The PDK used here is IHP SG13G2 with a modified .lib file: the timing, capacitance and power values were changed, while the .lef, .gds and wire RC files are unchanged. All results below are for the modified .lib, and differ from what the original PDK gives.

File: src/rtl/prog_loader_ctrl_if.sv
// Serial load bus of the program loader.
// The loader side drives the chip selects and mosi; the controller drives the cache writes.
interface prog_loader_ctrl_if #(
    parameter int DATA_W = 8,
    parameter int ADDR_W = 4
);
    logic              csi_in;
    logic              csd_in;
    logic              mosi_in;
    logic              icache_wen_out;
    logic              dcache_wen_out;
    logic [ADDR_W-1:0] waddr_out;
    logic [DATA_W-1:0] wdata_out;

    modport master (
        output csi_in, csd_in, mosi_in,
        input  icache_wen_out, dcache_wen_out, waddr_out, wdata_out
    );

    modport slave (
        input  csi_in, csd_in, mosi_in,
        output icache_wen_out, dcache_wen_out, waddr_out, wdata_out
    );
endinterface

File: src/rtl/prog_loader_ctrl.sv
// Program loader: deserialises data+address frames into icache/dcache writes
// and gates the processor run enable.
module prog_loader_ctrl #(
    parameter int DATA_W     = 8,
    parameter int ADDR_W     = 4,
    parameter int DMEM_DEPTH = 15
) (
    input  logic                clk,
    input  logic                rst_n,
    prog_loader_ctrl_if.slave   bus,
    input  logic                run_in,
    input  logic                halt_in,
    output logic                proc_en_out,
    output logic                busy_out,
    output logic                err_out,
    output logic [4:0]          words_out
);

    localparam int FRAME_W = DATA_W + ADDR_W;
    localparam int CNT_W   = $clog2(FRAME_W + 1);
    localparam logic [ADDR_W:0] DEPTH = (ADDR_W + 1)'(DMEM_DEPTH);

    typedef enum logic [1:0] {IDLE, SHIFT, COMMIT, RUN} state_t;

    state_t             state_q, state_n;
    logic               tgt_d_q, tgt_d_n;
    logic [CNT_W-1:0]   cnt_q, cnt_n;
    logic [FRAME_W-1:0] sr_q, sr_n;
    logic               cs_prev_q;
    logic               iwen_q, iwen_n;
    logic               dwen_q, dwen_n;
    logic [ADDR_W-1:0]  waddr_q, waddr_n;
    logic [DATA_W-1:0]  wdata_q, wdata_n;
    logic               err_q, err_n;
    logic [4:0]         words_q, words_n;
    logic               proc_en_q, busy_q;

    logic               cs_own, cs_oth, cs_any;
    logic [FRAME_W-1:0] sr_shift;
    logic [ADDR_W-1:0]  f_addr;
    logic [DATA_W-1:0]  f_data;

    assign cs_any   = bus.csi_in | bus.csd_in;
    assign cs_own   = tgt_d_q ? bus.csd_in : bus.csi_in;
    assign cs_oth   = tgt_d_q ? bus.csi_in : bus.csd_in;
    assign sr_shift = {sr_q[FRAME_W-2:0], bus.mosi_in};
    assign f_addr   = sr_shift[ADDR_W-1:0];
    assign f_data   = sr_shift[FRAME_W-1:ADDR_W];

    // Next state and next registered outputs.
    always_comb begin
        state_n = state_q;
        tgt_d_n = tgt_d_q;
        cnt_n   = cnt_q;
        sr_n    = sr_q;
        iwen_n  = 1'b0;
        dwen_n  = 1'b0;
        waddr_n = waddr_q;
        wdata_n = wdata_q;
        err_n   = 1'b0;
        words_n = words_q;
        unique case (state_q)
            IDLE: begin
                if (bus.csi_in && bus.csd_in) begin
                    err_n = 1'b1;
                end else if (cs_any) begin
                    state_n = SHIFT;
                    tgt_d_n = bus.csd_in;
                    sr_n    = FRAME_W'(bus.mosi_in);
                    cnt_n   = CNT_W'(1);
                end else if (run_in) begin
                    state_n = RUN;
                    words_n = 5'd0;
                end
            end
            SHIFT: begin
                if (cs_own && !cs_oth) begin
                    sr_n  = sr_shift;
                    cnt_n = cnt_q + CNT_W'(1);
                    if (cnt_q == CNT_W'(FRAME_W - 1)) begin
                        state_n = COMMIT;
                        // Out-of-range dcache writes are dropped, not wrapped.
                        if (tgt_d_q && ({1'b0, f_addr} >= DEPTH)) begin
                            err_n = 1'b1;
                        end else begin
                            iwen_n  = !tgt_d_q;
                            dwen_n  = tgt_d_q;
                            waddr_n = f_addr;
                            wdata_n = f_data;
                            if (words_q != 5'd31) begin
                                words_n = words_q + 5'd1;
                            end
                        end
                    end
                end else begin
                    err_n   = 1'b1;
                    state_n = IDLE;
                    cnt_n   = '0;
                end
            end
            COMMIT: begin
                // Streaming: this cycle's bit opens the next frame.
                if (cs_own) begin
                    state_n = SHIFT;
                    sr_n    = FRAME_W'(bus.mosi_in);
                    cnt_n   = CNT_W'(1);
                end else begin
                    state_n = IDLE;
                    cnt_n   = '0;
                end
            end
            RUN: begin
                if (cs_any && !cs_prev_q) begin
                    err_n = 1'b1;
                end
                if (!run_in || halt_in) begin
                    state_n = IDLE;
                end
            end
            default: state_n = IDLE;
        endcase
    end

    // State and output registers.
    always_ff @(posedge clk or negedge rst_n) begin
        if (!rst_n) begin
            state_q   <= IDLE;
            tgt_d_q   <= 1'b0;
            cnt_q     <= '0;
            sr_q      <= '0;
            cs_prev_q <= 1'b0;
            iwen_q    <= 1'b0;
            dwen_q    <= 1'b0;
            waddr_q   <= '0;
            wdata_q   <= '0;
            err_q     <= 1'b0;
            words_q   <= 5'd0;
            proc_en_q <= 1'b0;
            busy_q    <= 1'b0;
        end else begin
            state_q   <= state_n;
            tgt_d_q   <= tgt_d_n;
            cnt_q     <= cnt_n;
            sr_q      <= sr_n;
            cs_prev_q <= cs_any;
            iwen_q    <= iwen_n;
            dwen_q    <= dwen_n;
            waddr_q   <= waddr_n;
            wdata_q   <= wdata_n;
            err_q     <= err_n;
            words_q   <= words_n;
            proc_en_q <= (state_n == RUN);
            busy_q    <= (state_n != IDLE);
        end
    end

    assign bus.icache_wen_out = iwen_q;
    assign bus.dcache_wen_out = dwen_q;
    assign bus.waddr_out      = waddr_q;
    assign bus.wdata_out      = wdata_q;
    assign proc_en_out        = proc_en_q;
    assign busy_out           = busy_q;
    assign err_out            = err_q;
    assign words_out          = words_q;

endmodule

File: src/flat_wrapper.sv
// flat-port wrapper written by rule: the top's interface ports become plain ports
module prog_loader_ctrl_flat 
#(
    parameter int DATA_W     = 8,
    parameter int ADDR_W     = 4,
    parameter int DMEM_DEPTH = 15
)
  (clk, rst_n, run_in, halt_in, proc_en_out, busy_out, err_out, words_out, bus_csi_in, bus_csd_in, bus_mosi_in, bus_icache_wen_out, bus_dcache_wen_out, bus_waddr_out, bus_wdata_out);
  prog_loader_ctrl_if #(.DATA_W(DATA_W), .ADDR_W(ADDR_W)) bus_i ();
  input  logic clk;
  input  logic rst_n;
  input  logic run_in;
  input  logic halt_in;
  output logic proc_en_out;
  output logic busy_out;
  output logic err_out;
  output logic [4:0] words_out;
  input wire logic [$bits(bus_i.csi_in)-1:0] bus_csi_in;
  input wire logic [$bits(bus_i.csd_in)-1:0] bus_csd_in;
  input wire logic [$bits(bus_i.mosi_in)-1:0] bus_mosi_in;
  output wire logic [$bits(bus_i.icache_wen_out)-1:0] bus_icache_wen_out;
  output wire logic [$bits(bus_i.dcache_wen_out)-1:0] bus_dcache_wen_out;
  output wire logic [$bits(bus_i.waddr_out)-1:0] bus_waddr_out;
  output wire logic [$bits(bus_i.wdata_out)-1:0] bus_wdata_out;
  assign bus_i.csi_in = bus_csi_in;
  assign bus_i.csd_in = bus_csd_in;
  assign bus_i.mosi_in = bus_mosi_in;
  assign bus_icache_wen_out = bus_i.icache_wen_out;
  assign bus_dcache_wen_out = bus_i.dcache_wen_out;
  assign bus_waddr_out = bus_i.waddr_out;
  assign bus_wdata_out = bus_i.wdata_out;
  prog_loader_ctrl #(.DATA_W(DATA_W), .ADDR_W(ADDR_W), .DMEM_DEPTH(DMEM_DEPTH)) u_core (.clk(clk), .rst_n(rst_n), .bus(bus_i), .run_in(run_in), .halt_in(halt_in), .proc_en_out(proc_en_out), .busy_out(busy_out), .err_out(err_out), .words_out(words_out));
endmodule
File: config.mk
export PLATFORM = ihp-sg13g2
export DESIGN_NAME = prog_loader_ctrl_flat
export DESIGN_NICKNAME = d
export VERILOG_FILES = /design/src/rtl/prog_loader_ctrl_if.sv /design/src/rtl/prog_loader_ctrl.sv /design/src/flat_wrapper.sv
export SDC_FILE = /design/constraint.sdc
export NUM_CORES = 1
export LEC_CHECK = 0
export BUFFER_PORTS_ARGS = -buffer_cell sg13g2_buf_2
export CAP_MARGIN = 20
export CORE_MARGIN = 35
export CORE_UTILIZATION = 56
export CTS_CLUSTER_SIZE = 5
export DETAILED_ROUTE_END_ITERATION = 6
export LIB_FILES = /design/modified/sg13g2_stdcell_typ_1p20V_25C.lib
export PLACE_DENSITY = 0.81
export RECOVER_POWER = 50
export SLEW_MARGIN = 0
export SYNTH_ARGS = -nofsm -noshare
export SYNTH_HDL_FRONTEND = slang
export SYNTH_SLANG_ARGS = --single-unit
File: constraint.sdc
create_clock -name clk -period 2.1 [get_ports clk]
set_clock_uncertainty 0.05 [all_clocks]
set_input_delay 0.42 -clock clk [delete_from_list [all_inputs] [get_ports clk]]
set_output_delay 0.42 -clock clk [all_outputs]
set_load 0.05 [all_outputs]
File: ihp-sg13g2_excerpts/config.mk
# Excerpt of ihp-sg13g2/config.mk
# The design's config.mk overrides what is set with ?=.
export DONT_USE_CELLS += \
sg13g2_lgcp_1 \
sg13g2_sighold \
sg13g2_slgcp_1 \
sg13g2_dfrbp_2
export IO_PLACER_V ?= Metal2
export IO_PLACER_H ?= Metal3
export MIN_ROUTING_LAYER    ?= Metal2
export MAX_ROUTING_LAYER    ?= Metal5
File: ihp-sg13g2_excerpts/tech.lef
# Excerpt of ihp-sg13g2/lef/sg13g2_tech.lef
LAYER Metal1
  TYPE ROUTING ;
  DIRECTION HORIZONTAL ;
  PITCH 0.42 ;
  WIDTH 0.16 ;
END Metal1
LAYER Metal2
  TYPE ROUTING ;
  DIRECTION VERTICAL ;
  PITCH 0.48 ;
  WIDTH 0.20 ;
END Metal2
LAYER Metal3
  TYPE ROUTING ;
  DIRECTION HORIZONTAL ;
  PITCH 0.42 ;
  WIDTH 0.20 ;
END Metal3
LAYER Metal4
  TYPE ROUTING ;
  DIRECTION VERTICAL ;
  PITCH 0.48 ;
  WIDTH 0.20 ;
END Metal4
LAYER Metal5
  TYPE ROUTING ;
  DIRECTION HORIZONTAL ;
  PITCH 0.42 ;
  WIDTH 0.20 ;
END Metal5
# Excerpt of ihp-sg13g2/lef/sg13g2_stdcell.lef
SITE CoreSite
  CLASS CORE ;
  SIZE 0.48 BY 3.78 ;
END CoreSite
File: ihp-sg13g2_excerpts/setRC.tcl
# Excerpt of ihp-sg13g2/setRC.tcl
# kohm/um and pF/um, for estimates until the routed wires are extracted.
set_layer_rc -layer Metal2 -resistance 2.53519E-03 -capacitance 1.69121E-04
set_layer_rc -layer Metal3 -resistance 1.54329E-03 -capacitance 1.82832E-04
set_layer_rc -layer Metal4 -resistance 6.31424E-04 -capacitance 1.66454E-04
set_layer_rc -layer Metal5 -resistance 6.84051E-04 -capacitance 8.57431E-05
set_wire_rc -signal -resistance 2.07259E-03 -capacitance 1.73072E-04
set_wire_rc -clock -resistance 2.48603E-03 -capacitance 1.44812E-04
File: ihp-sg13g2_excerpts/modified/cells.lib
/* modified .lib (not the original values) */
/* Excerpt of the modified library that the flow read. It holds, for a selection of cell families,
   the type with the most total area after synthesis of the first run. Some cells of the worst setup
   path after synthesis of the first run are included. Delay tables are given for some arcs of that
   path, cut to the rows and columns near its slews and loads. Of an arc's conditions, only those
   that set its delay on the path are kept. The other tables are samples, cut to their first index
   points. Everything else is left out. */
/* /design/modified/sg13g2_stdcell_typ_1p20V_25C.lib (modified) */
library (sg13g2_stdcell_typ_1p20V_25C) {
  delay_model : table_lookup;
  capacitive_load_unit (1,pf);
  leakage_power_unit : "1pW";
  time_unit : "1ns";
  voltage_unit : "1V";
  nom_voltage : 1.2;
  power_lut_template (POWER_7x7ds1) {
    variable_1 : input_transition_time;
    variable_2 : total_output_net_capacitance;
  }
  lu_table_template (TIMING_DELAY_7x7ds1) {
    variable_1 : input_net_transition;
    variable_2 : total_output_net_capacitance;
  }
  power_lut_template (passive_POWER_7x1ds1) {
    variable_1 : input_transition_time;
  }
  cell (sg13g2_a21o_1) {
    area : 12.7008;
    cell_leakage_power : 132.969;
    pin (X) {
      direction : "output";
      function : "((A1*A2)+B1)";
      max_capacitance : 0.3;
      timing () {
        related_pin : "B1";
        timing_sense : positive_unate;
        timing_type : combinational;
        when : "(A1 * !A2)";
        cell_rise (TIMING_DELAY_7x7ds1) {
          index_1 ("0.0186, 0.0966, 0.174");
          index_2 ("0.001, 0.0234, 0.039");
          values ( \
            "0.0846302, 0.190691, 0.259926", \
            "0.139118, 0.247675, 0.317126", \
            "0.17312, 0.285411, 0.354891" \
          );
        }
      }
      internal_power () {
        related_pin : "B1";
        rise_power (POWER_7x7ds1) {
          index_1 ("0.0186, 0.0966, 0.174");
          index_2 ("0.001, 0.0234, 0.039");
          values ( \
            "0.00350048, 0.00373356, 0.00373436", \
            "0.00330108, 0.00349888, 0.00357399", \
            "0.00330504, 0.00343678, 0.00344547" \
          );
        }
      }
    }
    pin (A1) {
      direction : "input";
      capacitance : 0.00277193;
      rise_capacitance : 0.00276418;
      fall_capacitance : 0.00277969;
    }
    pin (A2) {
      direction : "input";
      capacitance : 0.00286349;
      rise_capacitance : 0.00290842;
      fall_capacitance : 0.00281855;
    }
    pin (B1) {
      direction : "input";
      capacitance : 0.00268426;
      rise_capacitance : 0.00274988;
      fall_capacitance : 0.00261866;
    }
  }
  cell (sg13g2_and2_1) {
    area : 9.072;
    cell_leakage_power : 92.1987;
    pin (X) {
      direction : "output";
      function : "(A*B)";
      max_capacitance : 0.3;
      timing () {
        related_pin : "B";
        timing_sense : positive_unate;
        timing_type : combinational;
        cell_rise (TIMING_DELAY_7x7ds1) {
          index_1 ("0.0186, 0.0966");
          index_2 ("0.001, 0.0234");
          values ( \
            "0.12543, 0.247281", \
            "0.180154, 0.303403" \
          );
        }
      }
    }
    pin (A) {
      direction : "input";
      capacitance : 0.00282224;
      rise_capacitance : 0.00282425;
      fall_capacitance : 0.00282022;
    }
    pin (B) {
      direction : "input";
      capacitance : 0.00281509;
      rise_capacitance : 0.00287434;
      fall_capacitance : 0.00275584;
    }
  }
  cell (sg13g2_and2_2) {
    area : 10.8864;
    pin (X) {
      direction : "output";
      function : "(A*B)";
      max_capacitance : 0.6;
      timing () {
        related_pin : "B";
        timing_sense : positive_unate;
        timing_type : combinational;
        cell_rise (TIMING_DELAY_7x7ds1) {
          index_1 ("0.174, 0.3294");
          index_2 ("0.001, 0.0468");
          values ( \
            "0.255956, 0.398082", \
            "0.32148, 0.470139" \
          );
        }
      }
    }
    pin (A) {
      direction : "input";
      capacitance : 0.00281789;
      rise_capacitance : 0.00282233;
      fall_capacitance : 0.00281344;
    }
    pin (B) {
      direction : "input";
      capacitance : 0.00283407;
      rise_capacitance : 0.00289867;
      fall_capacitance : 0.00276948;
    }
  }
  cell (sg13g2_buf_8) {
    area : 23.5872;
    cell_leakage_power : 325.564;
    pin (X) {
      direction : "output";
      function : "A";
      max_capacitance : 2.4;
      timing () {
        related_pin : "A";
        timing_sense : positive_unate;
        timing_type : combinational;
        cell_rise (TIMING_DELAY_7x7ds1) {
          index_1 ("0.0966, 0.174, 0.3294");
          index_2 ("0.001, 0.1872");
          values ( \
            "0.125529, 0.224711", \
            "0.15849, 0.260303", \
            "0.206151, 0.313945" \
          );
        }
      }
    }
    pin (A) {
      direction : "input";
      capacitance : 0.00959367;
      rise_capacitance : 0.00975391;
      fall_capacitance : 0.00943345;
    }
  }
  cell (sg13g2_dfrbpq_1) {
    area : 48.9888;
    cell_leakage_power : 265.468;
    pin (Q) {
      direction : "output";
      function : "IQ";
      max_capacitance : 0.3;
      timing () {
        related_pin : "CLK";
        timing_sense : non_unate;
        timing_type : rising_edge;
        cell_rise (TIMING_DELAY_7x7ds1) {
          index_1 ("0.0186, 0.0966, 0.174");
          index_2 ("0.001, 0.0234");
          values ( \
            "0.176633, 0.250358", \
            "0.219088, 0.293463", \
            "0.248094, 0.322332" \
          );
        }
      }
    }
    pin (CLK) {
      direction : "input";
      capacitance : 0.00265889;
      rise_capacitance : 0.00285058;
      fall_capacitance : 0.00243526;
      internal_power () {
        rise_power (passive_POWER_7x1ds1) {
          index_1 ("0.0186, 0.0966");
          values ( \
            "0.0058548, 0.00565007" \
          );
        }
      }
    }
    pin (D) {
      direction : "input";
      capacitance : 0.00136284;
      rise_capacitance : 0.00135315;
      fall_capacitance : 0.00137253;
    }
    pin (RESET_B) {
      direction : "input";
      capacitance : 0.00488319;
      rise_capacitance : 0.00489273;
      fall_capacitance : 0.00487524;
    }
    ff (IQ,IQN) {
      clear : "RESET_B'";
      clocked_on : "CLK";
      next_state : "D";
    }
  }
  cell (sg13g2_inv_1) {
    area : 5.4432;
    cell_leakage_power : 44.1022;
    pin (Y) {
      direction : "output";
      function : "!(A)";
      max_capacitance : 0.3;
      timing () {
        related_pin : "A";
        timing_sense : negative_unate;
        timing_type : combinational;
        cell_rise (TIMING_DELAY_7x7ds1) {
          index_1 ("0.0186, 0.0966");
          index_2 ("0.001, 0.0234, 0.039");
          values ( \
            "0.0329035, 0.135835, 0.205019", \
            "0.0637334, 0.203806, 0.275747" \
          );
        }
      }
    }
    pin (A) {
      direction : "input";
      capacitance : 0.00255203;
      rise_capacitance : 0.00259809;
      fall_capacitance : 0.00250598;
    }
  }
  cell (sg13g2_mux2_1) {
    area : 18.144;
    cell_leakage_power : 169.974;
    pin (X) {
      direction : "output";
      function : "(!S*A0)+(S*A1)";
      max_capacitance : 0.3;
      timing () {
        related_pin : "A0";
        timing_sense : positive_unate;
        timing_type : combinational;
        cell_rise (TIMING_DELAY_7x7ds1) {
          index_1 ("0.0186, 0.0966, 0.174");
          index_2 ("0.001, 0.0234, 0.039");
          values ( \
            "0.0964255, 0.182619, 0.236797", \
            "0.13977, 0.226369, 0.280665", \
            "0.169266, 0.256955, 0.311426" \
          );
        }
      }
      internal_power () {
        related_pin : "S";
        rise_power (POWER_7x7ds1) {
          index_1 ("0.0186, 0.0966");
          index_2 ("0.001, 0.0234");
          values ( \
            "0.00680758, 0.00709303", \
            "0.00673907, 0.00701005" \
          );
        }
      }
    }
    pin (A0) {
      direction : "input";
      capacitance : 0.00311422;
      rise_capacitance : 0.00316177;
      fall_capacitance : 0.00306665;
    }
    pin (A1) {
      direction : "input";
      capacitance : 0.00323076;
      rise_capacitance : 0.00327813;
      fall_capacitance : 0.0031834;
    }
    pin (S) {
      direction : "input";
      capacitance : 0.00565635;
      rise_capacitance : 0.00570818;
      fall_capacitance : 0.00560451;
    }
  }
  cell (sg13g2_nand3_1) {
    area : 9.072;
    cell_leakage_power : 41.8487;
    pin (Y) {
      direction : "output";
      function : "!(A*B*C)";
      max_capacitance : 0.3;
    }
    pin (A) {
      direction : "input";
      capacitance : 0.00357091;
      rise_capacitance : 0.00361552;
      fall_capacitance : 0.00352631;
    }
    pin (B) {
      direction : "input";
      capacitance : 0.00373177;
      rise_capacitance : 0.00386249;
      fall_capacitance : 0.00360105;
    }
    pin (C) {
      direction : "input";
      capacitance : 0.00369417;
      rise_capacitance : 0.00384431;
      fall_capacitance : 0.00354403;
    }
  }
  cell (sg13g2_nand3b_1) {
    area : 12.7008;
    pin (Y) {
      direction : "output";
      function : "!(!A_N*B*C)";
      max_capacitance : 0.3;
      timing () {
        related_pin : "A_N";
        timing_sense : positive_unate;
        timing_type : combinational;
        cell_fall (TIMING_DELAY_7x7ds1) {
          index_1 ("0.0186, 0.0966");
          index_2 ("0.001, 0.0234, 0.039");
          values ( \
            "0.116507, 0.327507, 0.470288", \
            "0.164795, 0.375825, 0.519014" \
          );
        }
      }
    }
    pin (A_N) {
      direction : "input";
      capacitance : 0.00275597;
      rise_capacitance : 0.00279312;
      fall_capacitance : 0.00271881;
    }
    pin (B) {
      direction : "input";
      capacitance : 0.00368663;
      rise_capacitance : 0.0038177;
      fall_capacitance : 0.00355555;
    }
    pin (C) {
      direction : "input";
      capacitance : 0.0037074;
      rise_capacitance : 0.00385783;
      fall_capacitance : 0.00355698;
    }
  }
  cell (sg13g2_nor2_1) {
    area : 7.2576;
    cell_leakage_power : 38.974;
    pin (Y) {
      direction : "output";
      function : "!(A+B)";
      max_capacitance : 0.3;
      timing () {
        related_pin : "A";
        timing_sense : negative_unate;
        timing_type : combinational;
        cell_rise (TIMING_DELAY_7x7ds1) {
          index_1 ("0.0186, 0.0966");
          index_2 ("0.001, 0.0234");
          values ( \
            "0.0553712, 0.22825", \
            "0.086606, 0.269333" \
          );
        }
      }
    }
    pin (A) {
      direction : "input";
      capacitance : 0.00276702;
      rise_capacitance : 0.00274108;
      fall_capacitance : 0.00279295;
    }
    pin (B) {
      direction : "input";
      capacitance : 0.00265634;
      rise_capacitance : 0.00272342;
      fall_capacitance : 0.00258926;
    }
  }
  cell (sg13g2_o21ai_1) {
    area : 9.072;
    cell_leakage_power : 54.4552;
    pin (Y) {
      direction : "output";
      function : "!((A1+A2)*B1)";
      max_capacitance : 0.3;
      timing () {
        related_pin : "B1";
        timing_sense : negative_unate;
        timing_type : combinational;
        when : "(!A1 * A2)";
        cell_rise (TIMING_DELAY_7x7ds1) {
          index_1 ("0.0966, 0.174");
          index_2 ("0.001, 0.0234, 0.039");
          values ( \
            "0.0614902, 0.181125, 0.246838", \
            "0.0768901, 0.225643, 0.296739" \
          );
        }
      }
    }
    pin (A1) {
      direction : "input";
      capacitance : 0.0032704;
      rise_capacitance : 0.00336025;
      fall_capacitance : 0.00318055;
    }
    pin (A2) {
      direction : "input";
      capacitance : 0.00324038;
      rise_capacitance : 0.00342171;
      fall_capacitance : 0.00305905;
    }
    pin (B1) {
      direction : "input";
      capacitance : 0.00311334;
      rise_capacitance : 0.00320063;
      fall_capacitance : 0.00302605;
    }
  }
  cell (sg13g2_or3_1) {
    area : 12.7008;
    cell_leakage_power : 82.9076;
    pin (X) {
      direction : "output";
      function : "(A+B+C)";
      max_capacitance : 0.3;
      timing () {
        related_pin : "A";
        timing_sense : positive_unate;
        timing_type : combinational;
        cell_rise (TIMING_DELAY_7x7ds1) {
          index_1 ("0.0186, 0.0966, 0.174");
          index_2 ("0.001, 0.0234, 0.039");
          values ( \
            "0.112974, 0.231345, 0.307837", \
            "0.184523, 0.303585, 0.380007", \
            "0.233168, 0.35414, 0.430497" \
          );
        }
      }
    }
    pin (A) {
      direction : "input";
      capacitance : 0.00228292;
      rise_capacitance : 0.00229223;
      fall_capacitance : 0.00227362;
    }
    pin (B) {
      direction : "input";
      capacitance : 0.00222431;
      rise_capacitance : 0.00225665;
      fall_capacitance : 0.00219197;
    }
    pin (C) {
      direction : "input";
      capacitance : 0.00211471;
      rise_capacitance : 0.00219946;
      fall_capacitance : 0.00202997;
    }
  }
  cell (sg13g2_xnor2_1) {
    area : 14.5152;
    cell_leakage_power : 132.442;
    pin (Y) {
      direction : "output";
      function : "!(A^B)";
      max_capacitance : 0.3;
      timing () {
        related_pin : "A";
        timing_sense : non_unate;
        timing_type : combinational;
        cell_rise (TIMING_DELAY_7x7ds1) {
          index_1 ("0.0186, 0.0966, 0.174");
          index_2 ("0.001, 0.0234, 0.039");
          values ( \
            "0.102809, 0.352324, 0.522296", \
            "0.154862, 0.413122, 0.583781", \
            "0.187199, 0.465634, 0.637767" \
          );
        }
      }
    }
    pin (A) {
      direction : "input";
      capacitance : 0.00477852;
      rise_capacitance : 0.00480673;
      fall_capacitance : 0.00475031;
    }
    pin (B) {
      direction : "input";
      capacitance : 0.00432506;
      rise_capacitance : 0.00434317;
      fall_capacitance : 0.00430696;
    }
  }
}
The following results are with the modified .lib, not the original.
Cells and area after synthesis of the first run, for the excerpt's cell types
{"cell": "dfrbpq_1", "n": 41, "total_area_um2": 2008.5}
{"cell": "mux2_1", "n": 11, "total_area_um2": 199.6}
{"cell": "a21o_1", "n": 10, "total_area_um2": 127.0}
{"cell": "o21ai_1", "n": 14, "total_area_um2": 127.0}
{"cell": "and2_1", "n": 11, "total_area_um2": 99.8}
{"cell": "inv_1", "n": 18, "total_area_um2": 98.0}
{"cell": "nand3_1", "n": 9, "total_area_um2": 81.6}
{"cell": "nor2_1", "n": 8, "total_area_um2": 58.1}
{"cell": "buf_8", "n": 2, "total_area_um2": 47.2}
{"cell": "nand3b_1", "n": 3, "total_area_um2": 38.1}
{"cell": "xnor2_1", "n": 1, "total_area_um2": 14.5}
{"cell": "or3_1", "n": 1, "total_area_um2": 12.7}
{"cell": "and2_2", "n": 1, "total_area_um2": 10.9}
{"cell": "types not in the excerpt (16)", "n": 49, "total_area_um2": 475.1}
{"cell": "all cells", "n": 179, "total_area_um2": 3398.1}

Slew, load and delay along the worst setup path after synthesis of the first run
OpenSTA, ideal clock, no wires.
{"block": "synth_path_start", "path_type": "input port to flip-flop", "input_arrival_ns": 0.4200}
{"cell": "nand3b_1", "pins": "A_N to Y", "edges": "fall to fall", "input_transition_ns": 0.0000, "load_cap_pF": 0.0066, "arc_delay_ns": 0.1575, "t_out_ns": 0.5775}
{"cell": "o21ai_1", "pins": "B1 to Y", "edges": "fall to rise", "input_transition_ns": 0.1363, "load_cap_pF": 0.0202, "arc_delay_ns": 0.1844, "t_out_ns": 0.7619}
{"cell": "and2_2", "pins": "B to X", "edges": "rise to rise", "input_transition_ns": 0.2854, "load_cap_pF": 0.0179, "arc_delay_ns": 0.3571, "t_out_ns": 1.1190}
{"cell": "buf_8", "pins": "A to X", "edges": "rise to rise", "input_transition_ns": 0.1066, "load_cap_pF": 0.0303, "arc_delay_ns": 0.1454, "t_out_ns": 1.2644}
{"cell": "and2_1", "pins": "B to X", "edges": "rise to rise", "input_transition_ns": 0.0434, "load_cap_pF": 0.0028, "arc_delay_ns": 0.1524, "t_out_ns": 1.4168}
{"cell": "a21o_1", "pins": "B1 to X", "edges": "rise to rise", "input_transition_ns": 0.0471, "load_cap_pF": 0.0014, "arc_delay_ns": 0.1062, "t_out_ns": 1.5230}
{"block": "synth_path_end", "t_arrival_ns": 1.5230, "required_time_ns": 1.9116, "setup_slack_ns": 0.3885}

The following results are with the modified .lib, not the original.
==> results.txt, run 1 <==
Max clock buf depth: 2
Clk sink count: 41
Hold Crit Class: flop to flop
Tcrit/Tclk final: 0.891
Power Dens Cells: 370 mW/mm^2
Flop-to-flop setup slack: 0.23 ns
Post-CTS sizing: 0
Dpl cells: 220
Design area: 0.00390 sq mm
Slew Limit Fails: 0
Initial Util: 0.609
IO Pins: 29
IO buf count: 28
Slew @ Worst Pin: 0.421 ns
Post-Syn Nets: 186
Rel. slew slack: 0.832
Unrepaired setup endpoints after global routing: false
Vias in the first global route: 1499
Metal3 wire length: 2760 microns
DRC: 0
End of the worst register-to-register path: u_core.words_out[0]$_DFFE_PN0P_
Hold Crit Depth: 2
Syn. warnings: 1
Die area: 0.0219 sq mm
Routed Antenna Nets: 0
Pint: 0.911 mW
GR Overflow Total: 0
# Post-CTS Setup Buffers: 0
Die Wd: 148 microns
Max Clk Rate: 534 MHz
Combinational share of power: 0.273
Setup WS pre-CTS: 0.0735 ns
Diode count: 0
Detailed Place HPWL: 4900 microns
Total power: 1.44 mW
CTS Buf Count: 9
RD Place Congestion: 0.496
Critical path origin: u_core.tgt_d_q$_DFFE_PN0P_
Wire length on Metal2: 3230 microns
Final Non-Filler Cells: 236
First-pass GRT wire length: 9630 microns
Fin nets: 238
Cell Area, Synth: 0.00340 sq mm
Fin. Hold Viols: 0
Gr usage total: 0.0391
Max VDD drop: 0.00396 V
Pleak: 75.1 nW
R2r worst-path depth: 6
Largest net degree at the start of global routing: 9
Status: completed
Initial DRC Count: 103
Switching component of the power: 0.530 mW
Mapped Cells: 179
Core Area: 0.00558 sq mm
Synth-to-Final Area Change: 14.7%
Critical path launch point type: flop
Critical path peak fanout: 6
TAP cells: 0
Ratio of cells with drive above 1 in the final layout: 0.165
Setup crit end: u_core.words_out[0]$_DFFE_PN0P_
Max-Cap Viols: 0
Pins over their fanout limit: 0
Switching part of the total: 0.368
Die H: 148 microns
WS Path Type: flop to flop
Final Util: 0.698
Worst Path Required: 2.21 ns
Clock power share: 0.248
Seq/Total Area, Yosys: 0.591
Netlist cell types: 29
Setup TNS: 0 ns
Hold Startpoint: u_core.bus.waddr_out[3]$_DFFE_PN0P_
Later-pin clock latency in the skew report: 0.32 ns
Depth of the CTS H-tree: 3
Final worst slack: 0.228 ns
Cts hold-fix bufs: 0
Length of the first detailed-routing pass in iterations: 4
Metal4 WL: 115 microns
Area after DPL: 0.00373 sq mm
Clock Root Buffer: buf_4
Hold slack final: 0.334 ns
Final setup vio count: 0
Post-route minimum period: 1.87 ns
Row cnt: 19
Vias per cell: 6.22
CP Capture Type: flop
Synthesized area per cell: 19.0 sq um
DR vias: 1468
Wire per inst: 25.9 microns
FF+latch count, synth: 41
Initial antenna violation count: 0
Drt total wl: 6110 microns
CTS tree: done
Critical Path AT: 1.99 ns
R2r startpoint: u_core.tgt_d_q$_DFFE_PN0P_
Clock Pin Slew Worst Setup and Hold Paths: 0.06 ns
Share of power burned in registers: 0.480
cells in the mapped netlist:
master    instances  share of area
or3_1             1         0.0037
a21o_1           10          0.037
buf_2             1         0.0027
a21oi_1           5          0.013
nor3_1            6          0.016
buf_4             1         0.0043
and4_1            2         0.0085
nand4_1           3         0.0096
nand2b_2          1         0.0043
and3_1            2         0.0075
nor2b_1           2         0.0053
buf_8             2          0.014
nand2_1           9          0.019
or2_1             1         0.0027
xnor2_1           1         0.0043
nor4_1            1         0.0032
mux2_1           11          0.059
a22oi_1           8          0.026
inv_1            18          0.029
nor2_2            1         0.0032
and2_1           11          0.029
and2_2            1         0.0032
nand3b_1          3          0.011
buf_1             3         0.0064
nor2_1            8          0.017
dfrbpq_1         41           0.59
nand2b_1          3         0.0080
nand3_1           9          0.024
o21ai_1          14          0.037
cell type report:
cell class | instances | area (sq um)
clock buffer | 16 | 194
fill | 271 | 1690
inverter | 18 | 98.0
multi-input combinational | 113 | 1200
sequential | 41 | 2010
timing repair buffer | 48 | 399
cells in the final DEF, fill, tap and decap left out, drive strengths merged:
cell type	instances
a21o	10
a21oi	5
a22oi	8
and2	12
and3	2
and4	2
buf	64
dfrbpq	41
inv	18
mux2	11
nand2	9
nand2b	4
nand3	9
nand3b	3
nand4	3
nor2	9
nor2b	2
nor3	6
nor4	1
o21ai	14
or2	1
or3	1
xnor2	1
critical path: stages (launching register included):
cell and delay, ns:
dfrbpq_1 0.27, buf_1 0.25, nand4_1 0.33, nand4_1 0.20
buf_1 0.27, o21ai_1 0.20, o21ai_1 0.15
kinds of logic after synthesis:
logic type / synth area share
AND/OR/NAND/NOR: 0.176
buffers and inverters: 0.0561
multiplexers: 0.0587
XOR/XNOR: 0.00427
flip-flops: 0.591
AO/OA/AOI/OAI: 0.114
state kept, by name (all words and copies together), names as in the netlist:
signal and count:
u_core.bus.dcache_wen_out 1, u_core.bus.icache_wen_out 1, u_core.bus.waddr_out 4, u_core.bus.wdata_out 8
u_core.busy_out 1, u_core.cnt_q 4, u_core.cs_prev_q 1, u_core.err_out 1
u_core.proc_en_out 1, u_core.sr_q 11, u_core.state_q 2, u_core.tgt_d_q 1
u_core.words_out 5
power groups by stage:
| stage | Combinational [mW] | Clock, mW | Sequential [mW] |
|---|---|---|---|
| floorplan | 0.196 | 0 | 0.764 |
| global placement | 0.381 | 0 | 0.691 |
| detailed placement | 0.398 | 0 | 0.701 |
| CTS | 0.398 | 0.363 | 0.692 |
| global route | 0.433 | 0.397 | 0.700 |
| finish | 0.393 | 0.357 | 0.692 |
routing by layer:
| layer | global-route usage | vias up | share of wire |
|---|---|---|---|
| Metal3 | 0.0633 | 24 | 0.45 |
| Metal1 | - | 756 | - |
| Metal4 | 0 | 0 | 0.019 |
| Metal5 | 0 | - | 0 |
| Metal2 | 0.0963 | 688 | 0.53 |
worst min path at each step:
stage	endpoint	slack, ns
after detailed placement	u_core.bus.waddr_out[2]$_DFFE_PN0P_	0.32
after global routing	u_core.sr_q[0]$_DFFE_PN0P_	0.33
after floorplan	u_core.sr_q[2]$_DFFE_PN0P_	0.29
after CTS	u_core.tgt_d_q$_DFFE_PN0P_	0.29
after global placement	u_core.bus.waddr_out[2]$_DFFE_PN0P_	0.31
final	u_core.bus.waddr_out[3]$_DFFE_PN0P_	0.33
Power figures use the tool's default switching activity.
==> run 2: changes to the inputs <==
- REMOVE_ABC_BUFFERS: not set -> 1
The following results are with the modified .lib, not the original.
==> run 2 against run 1 <==
  * Critical path depth decreased by 1
  * Final cell count fell by 1.3%
  * Sequential share of layout area increased by 0.34 points
  * Hold slack worse by 0.0012 ns
  * Critical path type unchanged
  * Routed wire length decreased by 2.2%
  * First-iteration DRC count is 13% lower
  * Combinational power fell by 2%
  * Fmax down 2.7%
==> results.txt, run 2 (synthesis gave the netlist of run 1 again) <==
Status: completed
Row cnt: 19
Largest net degree at the start of global routing: 9
CTS Buf Count: 9
Vias per cell: 6.06
Max clock buf depth: 2
Diode count: 0
Post-route minimum period: 1.92 ns
Rel. slew slack: 0.821
Tcrit/Tclk final: 0.916
Pins over their fanout limit: 0
Hold Crit Class: input pin to flop
Gr usage total: 0.0382
RD Place Congestion: 0.474
WS Path Type: flop to flop
Ratio of cells with drive above 1 in the final layout: 0.167
Unrepaired setup endpoints after global routing: false
Slew @ Worst Pin: 0.450 ns
IO Pins: 29
Wire per inst: 25.7 microns
Synth-to-Final Area Change: 14.0%
Clk sink count: 41
IO buf count: 28
Fin. Hold Viols: 0
Routed Antenna Nets: 0
GR Overflow Total: 0
DRC: 0
Critical path launch point type: flop
Max-Cap Viols: 0
Clock Root Buffer: buf_4
Crit-path slowest cell: nor2b_1
Fin nets: 235
Initial antenna violation count: 0
DR vias: 1411
Critical path peak fanout: 8
Max Clk Rate: 520 MHz
Critical path's largest stage delay: 0.46 ns
Die Wd: 148 microns
Critical Path AT: 2.07 ns
Post-CTS sizing: 0
Worst Path Buf+Inv: 1
Depth of the CTS H-tree: 3
Drt total wl: 5980 microns
Die H: 148 microns
Reg with most FFs: u_core.sr_q
Later-pin clock latency in the skew report: 0.33 ns
Vias in the first global route: 1439
Most frequent cells in the layout: 41 x dfrbpq_1, 25 x buf_2, 25 x buf_1, 18 x inv_1, 14 x o21ai_1
CTS tree: done
Slew Limit Fails: 0
First-pass GRT wire length: 9300 microns
Cts hold-fix bufs: 0
# Post-CTS Setup Buffers: 0
Most common cell after layout, fill and taps aside: dfrbpq_1
Number of flip-flops in the largest register: 11
Clock Pin Slew Worst Setup and Hold Paths: 0.06 ns
Power Dens Cells: 369 mW/mm^2
CP Cell Sequence: nor2b_1 > and2_2 > buf_2 > and2_1 > a21o_1
Core Area: 0.00558 sq mm
CP Capture Type: flop
Worst Path Required: 2.25 ns
Pleak: 78.0 nW
Setup TNS: 0 ns
Initial Util: 0.609
Top Family by Delay on Critical Path: simple AND/OR/NAND/NOR gates
Final worst slack: 0.176 ns
TAP cells: 0
Length of the first detailed-routing pass in iterations: 4
Initial DRC Count: 90
Detailed Place HPWL: 4810 microns
Setup WS pre-CTS: 0.0673 ns
Max VDD drop: 0.00143 V
Final setup vio count: 0
Die area: 0.0219 sq mm
## run 2: worst paths after layout
| kind | start | end | slack, ns | cells after the start |
|---|---|---|---|---|
| max | u_core.state_q[0]$_DFF_PN0_ | u_core.sr_q[10]$_DFFE_PN0P_ | 0.18 | 5 |
| min | bus_mosi_in | u_core.sr_q[0]$_DFFE_PN0P_ | 0.33 | 2 |
| max reg2reg | u_core.state_q[0]$_DFF_PN0_ | u_core.sr_q[10]$_DFFE_PN0P_ | 0.18 | 5 |
| min reg2reg | u_core.bus.waddr_out[0]$_DFFE_PN0P_ | u_core.bus.waddr_out[0]$_DFFE_PN0P_ | 0.33 | 2 |
| max in group asynchronous | rst_n | u_core.words_out[2]$_DFFE_PN0P_ | 0.95 | 3 |
| min in group asynchronous | rst_n | u_core.bus.wdata_out[2]$_DFFE_PN0P_ | 0.34 | 1 |
## run 2: per-stage QoR
stage                      util  instances  cell area, sq um  power, mW  hold slack [ns]
after floorplan               -        172              3310      0.944            0.294
after global placement    0.663        217              3700       1.07            0.315
after detailed placement  0.663        217              3700       1.09            0.321
after CTS                 0.698        233              3900       1.44            0.279
after global routing      0.694        233              3870       1.51            0.315
final                     0.694        233              3870       1.43            0.333
## run 2: power breakdown
group          switching [mW]  internal [mW]
Combinational           0.280          0.104
Sequential             0.0715          0.628
Clock                   0.169          0.177
Total                   0.520          0.909
## run 2: layout make-up
| class | count | area, sq um |
|---|---|---|
| Clock buffer | 16 | 194 |
| Fill cell | 250 | 1710 |
| Timing Repair Buffer | 45 | 374 |
| Inverter | 18 | 98.0 |
| Multi-Input combinational cell | 113 | 1200 |
| Sequential cell | 41 | 2010 |
## run 2: worst reg2reg max path, stage delays in order, from the launching register on
cell	delay (ns)
dfrbpq_1	0.30
nor2b_1	0.46
and2_2	0.46
buf_2	0.21
and2_1	0.20
a21o_1	0.12
## run 2: metal layers
metal | track usage | vias up | wire, microns
Metal3 | 0.0622 | 35 | 2600
Metal4 | 0 | 0 | 145
Metal5 | 0 | - | 0
Metal1 | - | 756 | -
Metal2 | 0.0936 | 620 | 3240
==> run 3: changes to the inputs <==
- PLACE_DENSITY: 0.81 -> 0.85
The following results are with the modified .lib, not the original.
==> run 3 against run 2 <==
  * Sequential power is 1% lower
  * Utilization is 0.13 points lower
  * Non-clock buffer count stayed put
  * Routed wire length is 4.3% higher
  * Final cell count stayed put
  * Hold slack hardly changed
  * Flip-flop and latch count stayed put
  * Total power is 0.21% higher
  * Largest power group unchanged
==> results.txt, run 3 (synthesis gave the netlist of run 1 again) <==
Vias per cell: 6.26
Core Area: 0.00558 sq mm
Slew @ Worst Pin: 0.462 ns
End of the worst register-to-register path: u_core.words_out[0]$_DFFE_PN0P_
TAP cells: 0
Worst Path Required: 2.23 ns
Hold Crit Depth: 2
Pleak: 77.5 nW
Vias in the first global route: 1544
# Post-CTS Setup Buffers: 0
Power Dens Cells: 371 mW/mm^2
Slew Limit Fails: 0
Critical path launch point type: flop
Initial DRC Count: 89
Setup TNS: 0 ns
Unrepaired setup endpoints after global routing: false
Max Clk Rate: 504 MHz
Drt total wl: 6230 microns
Length of the first detailed-routing pass in iterations: 4
Ratio of cells with drive above 1 in the final layout: 0.176
Die area: 0.0219 sq mm
DRC: 0
Fin nets: 235
R2r worst-path depth: 5
Status: completed
Die Wd: 148 microns
Area after DPL: 0.00369 sq mm
Max VDD drop: 0.00213 V
CP Capture Type: flop
Fin. Hold Viols: 0
Largest net degree at the start of global routing: 9
IO Pins: 29
CTS tree: done
Depth of the CTS H-tree: 3
Reg with most FFs: u_core.sr_q
Clock Pin Slew Worst Setup and Hold Paths: 0.06 ns
Total power: 1.43 mW
Rel. slew slack: 0.816
Cts hold-fix bufs: 0
Die H: 148 microns
Wire per inst: 26.8 microns
Initial antenna violation count: 0
Final worst slack: 0.117 ns
First-pass GRT wire length: 9580 microns
DR vias: 1459
Most frequent cells in the layout: 41 x dfrbpq_1, 29 x buf_2, 23 x buf_1, 18 x inv_1, 14 x o21ai_1
Hold Crit Class: flop to flop
Row cnt: 19
Setup WS pre-CTS: -0.0921 ns
Synth-to-Final Area Change: 13.8%
Pins over their fanout limit: 0
Number of flip-flops in the largest register: 11
Later-pin clock latency in the skew report: 0.32 ns
Max clock buf depth: 2
Flop-to-flop setup slack: 0.12 ns
Max-Cap Viols: 0
WS Path Type: flop to flop
Initial Util: 0.609
Post-CTS sizing: 0
Clock Root Buffer: buf_4
Most common cell after layout, fill and taps aside: dfrbpq_1
Post-route minimum period: 1.98 ns
Gr usage total: 0.0388
Critical path peak fanout: 8
Final setup vio count: 0
Design area: 0.00387 sq mm
Tcrit/Tclk final: 0.944
Hold Startpoint: u_core.bus.waddr_out[3]$_DFFE_PN0P_
Routed Antenna Nets: 0
Diode count: 0
RD Place Congestion: 0.496
Critical Path AT: 2.11 ns
Min-Delay Endpoint: u_core.bus.waddr_out[3]$_DFFE_PN0P_
Clk sink count: 41
Fillcell total: 265
R2r startpoint: u_core.state_q[0]$_DFF_PN0_
Detailed Place HPWL: 4980 microns
GR Overflow Total: 0
IO buf count: 28
CTS Buf Count: 9
==> run 3: layer usage <==
layer / GRT usage / routed length (microns) / up-vias
Metal2: 0.0973 / 3500 / 685
Metal4: 0 / 87 / 0
Metal1: - / - / 748
Metal3: 0.0617 / 2640 / 26
Metal5: 0 / 0 / -
==> run 3: worst max-delay path by stage <==
stage          cells after the start                             endpoint                        start
2_1_floorplan                      5      u_core.words_out[0]$_DFFE_PN0P_                   bus_csi_in
3_3_place_gp                       7      u_core.words_out[0]$_DFFE_PN0P_                   bus_csi_in
3_5_place_dp                       6  u_core.bus.wdata_out[0]$_DFFE_PN0P_                   bus_csi_in
4_1_cts                            4  u_core.bus.wdata_out[0]$_DFFE_PN0P_  u_core.state_q[0]$_DFF_PN0_
5_1_grt                            4  u_core.bus.waddr_out[2]$_DFFE_PN0P_  u_core.state_q[0]$_DFF_PN0_
6_report                           5      u_core.words_out[0]$_DFFE_PN0P_  u_core.state_q[0]$_DFF_PN0_
==> run 3: layout make-up <==
cell class,instances,area [sq um],area share
multi-input cells,113,1200,0.310
flip-flops and latches,41,2010,0.519
repair buffers,45,367,0.0948
clock buffers,16,194,0.0502
inverters,18,98.0,0.0253
==> run 3: through the flow <==
step                      hold slack [ns]  utilization  std cells
after global placement              0.316        0.661        217
after global routing                0.330        0.692        233
final                               0.333        0.692        233
after CTS                           0.315        0.696        233
after detailed placement            0.322        0.661        217
after floorplan                     0.294            -        172
==> run 3: worst max-delay path, cell delays in order (launching register included) <==
cell,delay [ns]
dfrbpq_1,0.25
nor2b_1,0.43
nand4_1,0.58
buf_2,0.30
nand2b_1,0.17
o21ai_1,0.06
==> run 3: where the power goes <==
part	total (mW)	switching, mW	internal (mW)
logic	0.388	0.287	0.101
registers	0.690	0.0631	0.627
clock network	0.354	0.176	0.178
total	1.43	0.527	0.906
